<file path="config.mk">
export PLATFORM = asap7
export DESIGN_NAME = proc_datapath_flat
export DESIGN_NICKNAME = d
export VERILOG_FILES = /design/src/rtl/proc_pkg.sv /design/src/rtl/proc_datapath_if.sv /design/src/rtl/datapath_reg.sv /design/src/rtl/proc_datapath.sv /design/src/flat_wrapper.sv
export SDC_FILE = /design/constraint.sdc
export NUM_CORES = 1
export LEC_CHECK = 0
export BUFFER_PORTS_ARGS = -buffer_cell BUFx2_ASAP7_75t_R
export CORE_MARGIN = 1
export CORE_UTILIZATION = 47
export CORNER = BC
export DETAILED_ROUTE_END_ITERATION = 8
export GPL_TIMING_DRIVEN = 0
export PLACE_DENSITY = 0.67
export SYNTH_ARGS = -nofsm -noshare
export SYNTH_HDL_FRONTEND = slang
export SYNTH_SLANG_ARGS = --single-unit
</file>
<file path="constraint.sdc">
# times in ps, capacitances in fF
create_clock -name CLK -period 911 [get_ports CLK]
set_input_delay 182.2 -clock CLK [delete_from_list [all_inputs] [get_ports CLK]]
set_output_delay 182.2 -clock CLK [all_outputs]
set_load 10 [all_outputs]
</file>
<file path="src/rtl/proc_pkg.sv">
// rtl/proc_pkg.sv - shared constants and helpers for the lab processor datapath
package proc_pkg;

    localparam int DATA_WIDTH_DEFAULT = 9;
    localparam int IR_WIDTH           = 9;
    localparam int NUM_REGS           = 8;
    localparam int SEL_WIDTH          = 10;

    // Bus select bit positions in MUXLINE
    localparam int SEL_DIN = 9;
    localparam int SEL_G   = 8;

    // Write enable bit positions in REGSELECTORS
    localparam int EN_G = 9;
    localparam int EN_A = 8;

    // Instruction fields IIIXXXYYY
    localparam int OPC_MSB = 8;
    localparam int OPC_LSB = 6;
    localparam int RX_MSB  = 5;
    localparam int RX_LSB  = 3;
    localparam int RY_MSB  = 2;
    localparam int RY_LSB  = 0;

    // True when more than one select bit is set (clearing the lowest set bit leaves something)
    function automatic logic multi_hot(input logic [SEL_WIDTH-1:0] v);
        logic [SEL_WIDTH-1:0] v_m1;
        v_m1 = v - SEL_WIDTH'(1);
        return |(v & v_m1);
    endfunction

endpackage

</file>
<file path="src/rtl/proc_datapath_if.sv">
// rtl/proc_datapath_if.sv - control unit <-> datapath signal bundle
interface proc_datapath_if import proc_pkg::*; #(
    parameter int DATA_WIDTH = DATA_WIDTH_DEFAULT
) ();

    logic                  RUN;
    logic [DATA_WIDTH-1:0] DIN;
    logic [SEL_WIDTH-1:0]  MUXLINE;
    logic [SEL_WIDTH-1:0]  REGSELECTORS;
    logic                  ADDSUB;
    logic                  IREN;
    logic                  COUNTERCLR;
    logic                  DONE;
    logic [DATA_WIDTH-1:0] BUSWIRES;
    logic [IR_WIDTH-1:0]   IRLINE;
    logic [1:0]            COUNTERLINE;
    logic [DATA_WIDTH-1:0] GOUT;
    logic                  MUXERR;

    modport master (
        output RUN, DIN, MUXLINE, REGSELECTORS, ADDSUB, IREN, COUNTERCLR, DONE,
        input  BUSWIRES, IRLINE, COUNTERLINE, GOUT, MUXERR
    );

    modport slave (
        input  RUN, DIN, MUXLINE, REGSELECTORS, ADDSUB, IREN, COUNTERCLR, DONE,
        output BUSWIRES, IRLINE, COUNTERLINE, GOUT, MUXERR
    );

endinterface

</file>
<file path="src/rtl/datapath_reg.sv">
// rtl/datapath_reg.sv - load-enabled register with synchronous active-high reset
module datapath_reg #(
    parameter int WIDTH = 9
) (
    input  logic             clk_i,
    input  logic             rst_i,
    input  logic             en_i,
    input  logic [WIDTH-1:0] d_i,
    output logic [WIDTH-1:0] q_o
);

    logic [WIDTH-1:0] val_q;

    // Reset dominates; otherwise capture d_i when enabled
    always_ff @(posedge clk_i) begin
        if (rst_i) begin
            val_q <= '0;
        end else if (en_i) begin
            val_q <= d_i;
        end
    end

    assign q_o = val_q;

endmodule

</file>
<file path="src/rtl/proc_datapath.sv">
// rtl/proc_datapath.sv - register file, bus mux, add/sub and step counter
module proc_datapath import proc_pkg::*; #(
    parameter int DATA_WIDTH = DATA_WIDTH_DEFAULT
) (
    input  logic          CLK,
    input  logic          RESET,
    proc_datapath_if.slave dp
);

    logic [DATA_WIDTH-1:0] r_q [NUM_REGS];
    logic [DATA_WIDTH-1:0] a_q;
    logic [DATA_WIDTH-1:0] g_q;
    logic [DATA_WIDTH-1:0] g_d;
    logic [IR_WIDTH-1:0]   ir_q;
    logic [DATA_WIDTH-1:0] bus_w;
    logic [1:0]            count_q;
    logic [1:0]            count_d;

    // General registers R0..R7 all load from the bus
    for (genvar gi = 0; gi < NUM_REGS; gi++) begin : g_regs
        datapath_reg #(.WIDTH(DATA_WIDTH)) u_r (
            .clk_i (CLK),
            .rst_i (RESET),
            .en_i  (dp.REGSELECTORS[gi]),
            .d_i   (bus_w),
            .q_o   (r_q[gi])
        );
    end

    datapath_reg #(.WIDTH(DATA_WIDTH)) u_a (
        .clk_i (CLK),
        .rst_i (RESET),
        .en_i  (dp.REGSELECTORS[EN_A]),
        .d_i   (bus_w),
        .q_o   (a_q)
    );

    datapath_reg #(.WIDTH(DATA_WIDTH)) u_g (
        .clk_i (CLK),
        .rst_i (RESET),
        .en_i  (dp.REGSELECTORS[EN_G]),
        .d_i   (g_d),
        .q_o   (g_q)
    );

    // IR loads straight from DIN so an instruction fetch never needs the bus
    datapath_reg #(.WIDTH(IR_WIDTH)) u_ir (
        .clk_i (CLK),
        .rst_i (RESET),
        .en_i  (dp.IREN),
        .d_i   (dp.DIN[IR_WIDTH-1:0]),
        .q_o   (ir_q)
    );

    // Bus mux: DIN over G over lowest-numbered Ri; descending loop lets the lowest index win
    always_comb begin
        bus_w = '0;
        for (int i = NUM_REGS - 1; i >= 0; i--) begin
            if (dp.MUXLINE[i]) begin
                bus_w = r_q[i];
            end
        end
        if (dp.MUXLINE[SEL_G]) begin
            bus_w = g_q;
        end
        if (dp.MUXLINE[SEL_DIN]) begin
            bus_w = dp.DIN;
        end
    end

    // Adder/subtractor against the pre-edge A; carry and borrow fall off the top
    always_comb begin
        g_d = a_q - bus_w;
        if (dp.ADDSUB) begin
            g_d = a_q + bus_w;
        end
    end

    // Step counter next state: clear beats advance, otherwise hold
    always_comb begin
        count_d = count_q;
        if (dp.COUNTERCLR || dp.DONE) begin
            count_d = 2'd0;
        end else if (dp.RUN) begin
            count_d = count_q + 2'd1;
        end
    end

    // Step counter register
    always_ff @(posedge CLK) begin
        if (RESET) begin
            count_q <= 2'd0;
        end else begin
            count_q <= count_d;
        end
    end

    assign dp.BUSWIRES    = bus_w;
    assign dp.IRLINE      = ir_q;
    assign dp.COUNTERLINE = count_q;
    assign dp.GOUT        = g_q;
    assign dp.MUXERR      = multi_hot(dp.MUXLINE);

endmodule

</file>
<file path="src/flat_wrapper.sv">
// flat-port wrapper written by rule: the top's interface ports become plain ports
module proc_datapath_flat import proc_pkg::*;
#(
    parameter int DATA_WIDTH = DATA_WIDTH_DEFAULT
)
  (CLK, RESET, dp_RUN, dp_DIN, dp_MUXLINE, dp_REGSELECTORS, dp_ADDSUB, dp_IREN, dp_COUNTERCLR, dp_DONE, dp_BUSWIRES, dp_IRLINE, dp_COUNTERLINE, dp_GOUT, dp_MUXERR);
  proc_datapath_if #(.DATA_WIDTH(DATA_WIDTH)) dp_i ();
  input  logic CLK;
  input  logic RESET;
  input wire logic [$bits(dp_i.RUN)-1:0] dp_RUN;
  input wire logic [$bits(dp_i.DIN)-1:0] dp_DIN;
  input wire logic [$bits(dp_i.MUXLINE)-1:0] dp_MUXLINE;
  input wire logic [$bits(dp_i.REGSELECTORS)-1:0] dp_REGSELECTORS;
  input wire logic [$bits(dp_i.ADDSUB)-1:0] dp_ADDSUB;
  input wire logic [$bits(dp_i.IREN)-1:0] dp_IREN;
  input wire logic [$bits(dp_i.COUNTERCLR)-1:0] dp_COUNTERCLR;
  input wire logic [$bits(dp_i.DONE)-1:0] dp_DONE;
  output wire logic [$bits(dp_i.BUSWIRES)-1:0] dp_BUSWIRES;
  output wire logic [$bits(dp_i.IRLINE)-1:0] dp_IRLINE;
  output wire logic [$bits(dp_i.COUNTERLINE)-1:0] dp_COUNTERLINE;
  output wire logic [$bits(dp_i.GOUT)-1:0] dp_GOUT;
  output wire logic [$bits(dp_i.MUXERR)-1:0] dp_MUXERR;
  assign dp_i.RUN = dp_RUN;
  assign dp_i.DIN = dp_DIN;
  assign dp_i.MUXLINE = dp_MUXLINE;
  assign dp_i.REGSELECTORS = dp_REGSELECTORS;
  assign dp_i.ADDSUB = dp_ADDSUB;
  assign dp_i.IREN = dp_IREN;
  assign dp_i.COUNTERCLR = dp_COUNTERCLR;
  assign dp_i.DONE = dp_DONE;
  assign dp_BUSWIRES = dp_i.BUSWIRES;
  assign dp_IRLINE = dp_i.IRLINE;
  assign dp_COUNTERLINE = dp_i.COUNTERLINE;
  assign dp_GOUT = dp_i.GOUT;
  assign dp_MUXERR = dp_i.MUXERR;
  proc_datapath #(.DATA_WIDTH(DATA_WIDTH)) u_core (.CLK(CLK), .RESET(RESET), .dp(dp_i));
endmodule
</file>
==> metrics.yaml, run 1 <==
ys_seq_area_frac: 0.353
holdWs_ps: 52.0
drive_gt1_frac: 0.415
critPathMaxStageDelay_ps: 39
synth_common_cells: "NAND2x1, OA211x2, DFFHQNx1"
p_leak_nw: 56.4
critical_path_buf_inv_count: 5
hpwl_mm: 1.53
cpMostUsedCell: "BUFx2"
syn_avg_cell_area_sq_um: 0.128
setup-tns-final_ps: 0
synth_top_area_frac: 0.353
rsz0062_at_grt: "false"
finClkSkew_ps: 4.78
cp_slowest_cell: "OA211x2"
gr-total-overflow: 0
initial_core_util: 0.475
core_area_sq_um: 176
cts_resized: 0
synth_top_cell_by_area: "DFFHQNx1"
ys_types: 39
drc: 0
cp-start-kind: "primary input"
wire_per_inst_um: 2.41
cts_max_path_buffers: 2
mappedNetlistArea_sq_um: 83.5
synth_ff_type: "DFFHQNx1"
wl_m4_um: 216
max_freq_mhz: 1640
antenna_cells: 0
die-area_sq_um: 235
crit_fanout: 10
critPathKind: "primary input to output pin"
routabilityCongestion: 0.597
dr.first_iter.drc_count: 178
cts_buffers: 9
wl_m2_um: 761
die_height_um: 15.3
cp.required_ps: 729
cts.sinks: 101
finalCritPeriodShare: 0.671
hp-class: "register to register"
setup-violations-final: 0
ios: 66
nNetsFinal: 769
drt_wl_total_mm: 2.01
clk_pin_slew_ps: 23
cellPowerDensity_nw_per_um2: 4830
vias: 6385
ys_warn_count: 1
cts_hold_buf: 0
synth_area_leaders: "DFFHQNx1, OA211x2, NAND2x1"
ctsRootBufferMaster: "BUFx4"
relSlewSlack: 0.750
cp_top_family: "buffers and inverters"
synth_nets: 694
hold_violations: 0
cts_tree: "done"
synth_seq_cells: 101
synth-async-reset-ratio: 0
grt_pass1_wl_mm: 3.04
area_growth_pct: 11.7
htreeDepth: 3
final.min_clock_period_ps: 612
die_w_um: 15.3
dr_wl_m3_um: 969
status: "finished clean"
vdd_drop_max_v: 0.00125
cts_setup_buffers: 0
clk_latency_ps: 51
critical_path.cell_chain: "BUFx2 -> BUFx2 -> AO21x1 -> AOI211x1 -> OA211x2 -> OR3x1 -> AOI21x1 -> INVx1 -> BUFx2 -> BUFx2"
avgViaCountPerCell: 7.67
yosysMostFrequentCell: "NAND2x1"
grt_usage: 0.105
grt_max_degree: 17
tightest_slew_ps: 79.9
cp-end-kind: "output pin"
row_count: 49
synth_cells: 655
dr.pass1.iters: 4
ant_nets: 0
io_buffers: 64
worstPathArrival_ps: 429
max-cap-violations: 0
finalMaxSlewViolations: 0
grt_pass1_vias: 5815
final timing paths:
path,start,cells past startpoint,endpoint,slack [ps]
hold reg to reg,u_core.u_ir.q_o[8],2,u_core.u_ir.q_o[8],52
setup reg to reg,u_core.u_g.q_o[0],18,u_core.u_g.q_o[6],478
setup / recovery,dp_MUXLINE[8],10,dp_BUSWIRES[5],299
hold / removal,u_core.u_ir.q_o[8],2,u_core.u_ir.q_o[8],52
kinds of logic (layout without fill, tap and decap cells):
logic type	count (synthesis)	count (layout)	synth area share
buffers and inverters	123	203	0.0803
XOR/XNOR	19	19	0.0370
AO/OA/AOI/OAI	209	209	0.304
flip-flops	101	101	0.353
adder cells (fa/ha/maj)	7	7	0.0136
AND/OR/NAND/NOR	196	196	0.212
metal layers:
| metal | vias to the layer above | GRT usage | part of all wire |
|---|---|---|---|
| M5 | 0 | 0.0306 | 0.029 |
| M7 | - | 0 | 0 |
| M2 | 3504 | 0.243 | 0.38 |
| M1 | 2428 | - | - |
| M4 | 51 | 0.0275 | 0.11 |
| M3 | 402 | 0.211 | 0.48 |
| M6 | 0 | 0 | 0 |
per-stage QoR:
| step | util | instance area, sq um | worst slack, ps | total power, mW | cells |
|---|---|---|---|---|---|
| 6_report | 0.531 | 93.3 | 299 | 0.451 | 833 |
| 2_1_floorplan | - | 83.5 | 349 | 0.312 | 655 |
| 4_1_cts | 0.531 | 93.3 | 301 | 0.451 | 833 |
| 5_1_grt | 0.531 | 93.3 | 292 | 0.462 | 833 |
| 3_3_place_gp | 0.518 | 91.0 | 302 | 0.336 | 817 |
| 3_5_place_dp | 0.518 | 91.0 | 302 | 0.337 | 817 |
state kept, by name (all words and copies together) (netlist names):
register / flops
u_core.u_a.q_o: 9
u_core.g_regs.u_r.q_o: 72
u_core.u_g.q_o: 9
u_core.u_ir.q_o: 9
u_core.dp.COUNTERLINE: 2
worst register-to-register path: stages (launching register included):
cell	delay, ps
DFFHQNx1	47
AO21x1	25
OR3x1	28
AO21x1	21
AND4x1	19
INVx1	19
AND2x2	20
XNOR2x2	27
FAx1	17
INVx1	16
FAx1	25
INVx1	15
AO21x1	18
AO32x1	24
AND2x2	18
FAx1	19
XNOR2x2	30
XNOR2x2	21
OA211x2	19
final cells by class:
type                    instances  area [sq um]
repair buffers                 64          4.67
flip-flops and latches        101          29.5
clock inverters                 2         0.219
plain buffers                  41          3.09
clock buffers                  14          2.01
well taps                      98          2.86
multi-input cells             431          47.4
fillers                       959          82.5
inverters                      82          3.62
cell usage in the layout (no fill, tap or decap), types with 6 or more instances in the layout:
cell type / count
AND2x2: 13
AND3x1: 8
AO21x1: 23
AO221x1: 10
AOI21x1: 12
BUFx2: 103
BUFx4: 9
DFFHQNx1: 101
INVx1: 81
NAND2x1: 114
NOR2x1: 6
OA211x2: 107
OA21x2: 21
OA31x2: 6
OAI21x1: 9
OR2x2: 7
OR3x1: 30
OR4x1: 6
XNOR2x2: 13
where the power goes:
| part | switching (mW) | internal (mW) |
|---|---|---|
| Clock | 0.0608 | 0.0591 |
| Sequential | 0.0111 | 0.183 |
| Combinational | 0.0771 | 0.0602 |
Power figures use the tool's default switching activity.
==> run 2: changes to the inputs <==
--- a/config.mk
+++ b/config.mk
@@ -5,13 +5,14 @@
 export SDC_FILE = /design/constraint.sdc
 export NUM_CORES = 1
 export LEC_CHECK = 0
+export ABC_AREA = 1
 export BUFFER_PORTS_ARGS = -buffer_cell BUFx2_ASAP7_75t_R
 export CORE_MARGIN = 1
 export CORE_UTILIZATION = 47
 export CORNER = BC
 export DETAILED_ROUTE_END_ITERATION = 8
 export GPL_TIMING_DRIVEN = 0
-export PLACE_DENSITY = 0.67
+export PLACE_DENSITY = 0.69
 export SYNTH_ARGS = -nofsm -noshare
 export SYNTH_HDL_FRONTEND = slang
 export SYNTH_SLANG_ARGS = --single-unit
==> constraint.sdc (replaced) <==
# times in ps, capacitances in fF
create_clock -name CLK -period 515 [get_ports CLK]
set_input_delay 103 -clock CLK [delete_from_list [all_inputs] [get_ports CLK]]
set_output_delay 103 -clock CLK [all_outputs]
set_load 10 [all_outputs]
==> run 2 against run 1 <==
Against the previous run:
- wire length increased by 2.9%
- final area is 4.8% higher
- sequential power increased by 73%
- total power is 73% higher
- die area grew 6.1%
- critical endpoint is now dp_BUSWIRES[8]
- largest power group unchanged
- highest routed layer unchanged
==> metrics.yaml, run 2 <==
row_count: 50  # was 49
rsz0062_at_grt: "false"  # unchanged
synth_top_cell_by_area: "DFFHQNx1"  # unchanged
finalMaxSlewViolations: 0  # unchanged
mappedNetlistArea_sq_um: 89.4  # was 83.5 sq um
holdWs_ps: 45.8  # was 52.0 ps
routed.top_layer: "M5"  # unchanged
p_leak_nw: 53.9  # was 56.4 nW
vias: 6627  # was 6385
drive_gt1_frac: 0.310  # was 0.415
vdd_drop_max_v: 0.00233  # was 0.00125 V
cp-end-kind: "output pin"  # unchanged
dr.pass1.iters: 3  # was 4
clk_latency_ps: 51  # about the same
synth_compound_area_frac: 0.405  # was 0.304
r2r-end: "u_core.u_g.q_o[6]"  # unchanged
wire_per_inst_um: 2.29  # was 2.41 um
synth-async-reset-ratio: 0  # unchanged
synth_area_leaders: "DFFHQNx1, AOI21x1, OA21x2"  # was DFFHQNx1, OA211x2, NAND2x1
synth_ff_type: "DFFHQNx1"  # unchanged
synth_top_area_frac: 0.330  # was 0.353
yosysMostFrequentCell: "AOI21x1"  # was NAND2x1
ctsRootBufferMaster: "BUFx4"  # unchanged
rrSetupSlack_ps: 149  # was 478 ps
wl_m2_um: 780  # was 761 um
largest_reg_flops: 72  # unchanged
max-cap-violations: 0  # unchanged
initial_core_util: 0.483  # was 0.475
die_w_um: 15.8  # was 15.3 um
p_int_mw: 0.494  # was 0.302 mW
cp.required_ps: 412  # was 729 ps
grt_usage: 0.104  # was 0.105
hold_path_end: "u_core.u_g.q_o[8]"  # was u_core.u_ir.q_o[8]
ant_nets: 0  # unchanged
synth_comb_area_leader: "compound AO/OA/AOI/OAI gates"  # unchanged
ios: 66  # unchanged
grt_pass1_vias: 6212  # was 5815
dp_cells: 884  # was 817
crit_fanout: 10  # unchanged
final_common_cell: "AOI21x1"  # was NAND2x1
hp-class: "register to register"  # unchanged
grt_pass1_wl_mm: 3.24  # was 3.04 mm
max_freq_mhz: 2250
wl_m4_um: 203  # was 216 um
worstPathArrival_ps: 342  # was 429 ps
most-common-layout-cells: "AOI21x1, INVx1, OA21x2"  # was NAND2x1, OA211x2, BUFx2
cts_tree: "done"  # unchanged
setup-violations-final: 0  # unchanged
relSlewSlack: 0.678  # was 0.750
cts_max_path_buffers: 2  # unchanged
synth-simple-area-share: 0.142  # was 0.212
p_comb_frac: 0.327  # was 0.305
tightest_slew_ps: 103  # was 79.9 ps
gr-total-overflow: 0  # unchanged
nNetsFinal: 834  # was 769
finClkSkew_ps: 3.90  # was 4.78 ps
htreeDepth: 3  # unchanged
dr.first_iter.drc_count: 110  # was 178
avgViaCountPerCell: 7.36  # was 7.67
core_area_sq_um: 185  # was 176 sq um
critPathKind: "primary input to output pin"  # unchanged
setup-tns-final_ps: 0  # unchanged
cts.sinks: 101  # unchanged
fin_cells: 900  # was 833
finalCritPeriodShare: 0.864
die-area_sq_um: 249  # was 235 sq um
ys_types: 36  # was 39
area_growth_pct: 9.41  # was 11.7%
cts_setup_buffers: 0  # unchanged
ys_seq_area_frac: 0.330  # was 0.353
synth_nets: 774  # was 694
synth_cells: 735  # was 655
routabilityCongestion: 0.608  # was 0.597
switching_share: 0.367  # was 0.331
drc: 0  # unchanged
hold_violations: 0  # unchanged
r2r.worst_path.cells: 18  # unchanged
min_path_cells: 2  # unchanged
power_mw: 0.781  # was 0.451 mW
hp-start: "u_core.u_g.q_o[8]"  # was u_core.u_ir.q_o[8]
io_buffers: 49  # was 64
antenna_cells: 0  # unchanged
cellPowerDensity_nw_per_um2: 7990  # was 4830 nW/um^2
drt_wl_total_mm: 2.06  # was 2.01 mm
synth_common_cells: "AOI21x1, INVx1, OA21x2"  # was NAND2x1, OA211x2, DFFHQNx1
ys_warn_count: 1  # unchanged
grt_max_degree: 18  # was 17
syn_avg_cell_area_sq_um: 0.122  # was 0.128 sq um
clk_pin_slew_ps: 23  # about the same
status: "finished clean"  # unchanged
die_height_um: 15.8  # was 15.3 um
synth_seq_cells: 101  # unchanged
cts_resized: 0  # unchanged
timing.rr.start: "u_core.g_regs[0].u_r.q_o[0]"  # was u_core.u_g.q_o[0]
synth-adder-area-share: 0.00685  # was 0.0136
hpwl_mm: 1.59  # was 1.53 mm
final.min_clock_period_ps: 445
seq_power_share: 0.429  # about the same
clkPwrFrac: 0.244  # was 0.266
cts_buffers: 9  # unchanged
cp-start-kind: "primary input"  # unchanged
p_sw_mw: 0.287  # was 0.149 mW
synthXorXnorAreaFrac: 0.0179  # was 0.0370
dr_wl_m3_mm: 1.00  # was 969 um
cts_hold_buf: 0  # unchanged
[run 2: critical path, stage by stage]
cell and delay, ps:
BUFx4f 15, BUFx6f 19, INVx1 23, OA21x2 20, AO221x1 23, AOI22x1 12, INVx1 10, AO21x1 18
AOI21x1 10, NOR2x1 10, BUFx2 30, INVx1 11, BUFx2 27
[run 2: logic make-up after synthesis]
kind of cell	Yosys count
and+or+nand+nor	125
adders and majority gates	3
xor gates and xnor gates	10
AOI/OAI and AO/OA	340
buffers and inverters	156
DFF	101
[run 2: layer usage]
layer	GRT usage	vias up
M1	-	2545
M2	0.242	3636
M3	0.210	379
M4	0.0256	67
M5	0.0301	0
M6	0	0
M7	0	-
[run 2: cell type report]
| class | count | area (sq um) |
|---|---|---|
| clock inverter | 5 | 0.496 |
| multi-input combinational | 478 | 51.1 |
| clock buffer | 11 | 1.43 |
| sequential | 101 | 29.5 |
| buffer | 40 | 3.56 |
| tap | 100 | 2.92 |
| inverter | 116 | 5.31 |
| timing repair buffer | 49 | 3.57 |
| fill | 992 | 87.4 |
[run 2: through the flow]
stage                     setup slack [ps]  cell area (sq um)   util
after floorplan                       85.8               89.4      -
after global placement                46.2               95.9  0.518
after detailed placement              42.4               95.9  0.518
after CTS                             71.2               97.8  0.528
after global routing                  60.8               97.8  0.528
final                                 69.9               97.8  0.528
[run 2: worst max path at each step]
| stage | start | end | slack, ps |
|---|---|---|---|
| 6_report | dp_MUXLINE[5] | dp_BUSWIRES[8] | 70 |
| 3_3_place_gp | dp_MUXLINE[3] | u_core.u_g.q_o[6] | 46 |
| 4_1_cts | dp_MUXLINE[5] | dp_BUSWIRES[8] | 71 |
| 2_1_floorplan | dp_MUXLINE[0] | u_core.u_g.q_o[6] | 86 |
| 3_5_place_dp | dp_MUXLINE[3] | u_core.u_g.q_o[6] | 42 |
| 5_1_grt | dp_MUXLINE[5] | dp_BUSWIRES[8] | 61 |
[run 2: power by group through the flow]
stage	Sequential [mW]	Clock [mW]	Combinational [mW]
2_1_floorplan	0.344	0	0.218
3_3_place_gp	0.346	0	0.253
3_5_place_dp	0.346	0	0.255
4_1_cts	0.335	0.191	0.256
5_1_grt	0.336	0.198	0.266
6_report	0.335	0.191	0.256
==> run 3: changes to the inputs <==
--- a/config.mk
+++ b/config.mk
@@ -7,6 +7,7 @@
 export LEC_CHECK = 0
 export ABC_AREA = 1
 export BUFFER_PORTS_ARGS = -buffer_cell BUFx2_ASAP7_75t_R
+export CORE_ASPECT_RATIO = 2
 export CORE_MARGIN = 1
 export CORE_UTILIZATION = 47
 export CORNER = BC
==> run 3 against run 2 <==
Against the previous run:
- wire length up 11%
- critical path depth unchanged
- core utilization up 0.092 points
- die area up 1.3%
- total power down 3.3%
- first-iteration DRC count up 43%
- clock skew about the same
- sequential power about the same
- setup slack worse by 5.6 ps
- global-route usage up 0.76 points
- sequential cell count unchanged
- critical path type unchanged
- largest power group unchanged
- highest routed layer unchanged
==> metrics.yaml, run 3 (synthesis gave the netlist of run 2 again) <==
status: "finished clean"  # unchanged
relSlewSlack: 0.671  # was 0.678
grt_pass1_vias: 6352  # was 6212
wl_m2_um: 679  # was 780 um
cpMostUsedCell: "INVx1"  # unchanged
avgViaCountPerCell: 7.09  # was 7.36
ctsRootBufferMaster: "BUFx4"  # unchanged
drt_wl_total_mm: 2.29  # was 2.06 mm
antenna_cells: 0  # unchanged
grt_usage: 0.112  # was 0.104
m2_usage: 0.195  # was 0.242
row_count: 71  # was 50
drive_gt1_frac: 0.308  # was 0.310
fin_cells: 940  # was 900
cts_buffers: 9  # unchanged
grt_max_degree: 15  # was 18
hpwl_mm: 1.83  # was 1.59 mm
p_leak_nw: 53.5  # was 53.9 nW
cp.required_ps: 412  # about the same
cts.sinks: 101  # unchanged
grt_pass1_wl_mm: 3.42  # was 3.24 mm
clk_latency_ps: 50  # was 51 ps
finClkSkew_ps: 3.86  # was 3.90 ps
finalMaxSlewViolations: 0  # unchanged
rsz0062_at_grt: "false"  # unchanged
place_ws_ps: 35.8  # was 42.4 ps
dr.pass1.iters: 4  # was 3
top_usage_layer: "M3"  # was M2
holdWs_ps: 45.2  # was 45.8 ps
dpl-instance-area_sq_um: 97.1  # was 95.9 sq um
cts_tree: "done"  # unchanged
initial_core_util: 0.480  # was 0.483
setup-violations-final: 0  # unchanged
cts_resized: 0  # unchanged
dr.first_iter.drc_count: 157  # was 110
vdd_drop_max_v: 0.00210  # was 0.00233 V
fin_ws_ps: 64.3  # was 69.9 ps
cp-start-kind: "primary input"  # unchanged
cp_slowest_cell: "BUFx2"  # unchanged
hold_violations: 0  # unchanged
tightest_slew_ps: 105  # was 103 ps
htreeDepth: 3  # unchanged
die_w_um: 11.8  # was 15.8 um
largest_reg_flops: 72  # unchanged
gr-total-overflow: 0  # unchanged
area_growth_pct: 10.3  # was 9.41%
cts_hold_buf: 0  # unchanged
cp-end-kind: "output pin"  # unchanged
die_height_um: 21.5  # was 15.8 um
cellPowerDensity_nw_per_um2: 7660  # was 7990 nW/um^2
use_m3: 0.277  # was 0.210
ant_nets: 0  # unchanged
most-common-layout-cells: "AOI21x1, INVx1, OA21x2"  # unchanged
fillers: 1008  # was 992
cts_setup_buffers: 0  # unchanged
routabilityCongestion: 0.609  # was 0.608
max_freq_mhz: 2220  # was 2250 MHz
cts_max_path_buffers: 2  # unchanged
final_common_cell: "AOI21x1"  # unchanged
stdcell_area_sq_um: 98.6  # was 97.8 sq um
critical_path.cell_chain: "BUFx4f -> BUFx6f -> INVx1 -> OA21x2 -> AO221x1 -> AOI22x1 -> INVx1 -> AO21x1 -> AOI21x1 -> NOR2x1 -> BUFx2 -> INVx1 -> BUFx2"  # unchanged
vias: 6668  # was 6627
ios: 66  # unchanged
critPathMaxStageDelay_ps: 32  # was 30 ps
io_buffers: 49  # unchanged
dr_wl_m3_mm: 1.35  # was 1.00 mm
max-cap-violations: 0  # unchanged
m4_usage: 0.0222  # was 0.0256
critPathKind: "primary input to output pin"  # unchanged
wire_per_inst_um: 2.43  # was 2.29 um
clk_pin_slew_ps: 21  # was 23 ps
core_area_sq_um: 186  # was 185 sq um
wl_m4_um: 158  # was 203 um
final.min_clock_period_ps: 451  # was 445 ps
rrSetupSlack_ps: 142  # was 149 ps
setup-tns-final_ps: 0  # unchanged
hp-class: "register to register"  # unchanged
crit_fanout: 10  # unchanged
nNetsFinal: 834  # unchanged
dp_cells: 926  # was 884
die-area_sq_um: 253  # was 249 sq um
drc: 0  # unchanged
worstPathArrival_ps: 348  # was 342 ps
finalCritPeriodShare: 0.875  # was 0.864
run 3: changes by cell type in the layout (fill, tap and decap cells not counted):
cell,delta
BUFx12,+1
BUFx4f,+1
INVx6,-3
INVx3,-1
BUFx24,-1
BUFx2,+1
run 3: worst max-delay path, delay by kind of cell:
family | cells | cell delay (ps)
AO/OA/AOI/OAI | 5 | 88
AND/OR/NAND/NOR | 1 | 12
buffers and inverters | 7 | 136
run 3: final timing paths:
kind | start | to | cells past startpoint
hold reg to reg | u_core.g_regs[5].u_r.q_o[8] | u_core.g_regs[5].u_r.q_o[8] | 2
hold / removal | u_core.g_regs[5].u_r.q_o[8] | u_core.g_regs[5].u_r.q_o[8] | 2
setup / recovery | dp_MUXLINE[5] | dp_BUSWIRES[8] | 13
setup reg to reg | u_core.g_regs[7].u_r.q_o[1] | u_core.u_g.q_o[6] | 16
run 3: final cells by class:
| class | count | area [sq um] | area share |
|---|---|---|---|
| clock buffer | 13 | 1.41 | 0.0143 |
| inverter | 116 | 5.31 | 0.0538 |
| clock inverter | 1 | 0.0729 | 0.000740 |
| buffer | 40 | 3.56 | 0.0361 |
| multi-input combinational | 478 | 51.1 | 0.518 |
| sequential | 101 | 29.5 | 0.299 |
| timing repair buffer | 49 | 3.57 | 0.0362 |
| tap | 142 | 4.14 | 0.0420 |
run 3: power breakdown:
part | internal (mW) | leakage [nW] | switching (mW)
logic | 0.0951 | 36.1 | 0.164
registers | 0.321 | 16.2 | 0.0147
clock network | 0.0656 | 1.14 | 0.0948
run 3: metal layers:
layer / share of wire / vias up
M7: 0 / -
M6: 0 / 0
M5: 0.041 / 0
M4: 0.069 / 76
M3: 0.59 / 331
M2: 0.30 / 3718
M1: - / 2543
run 3: stage by stage:
step	util	total power [mW]
global route	0.529	0.773
detailed placement	0.521	0.605
CTS	0.529	0.756
finish	0.529	0.755
global placement	0.521	0.602
floorplan	-	0.562
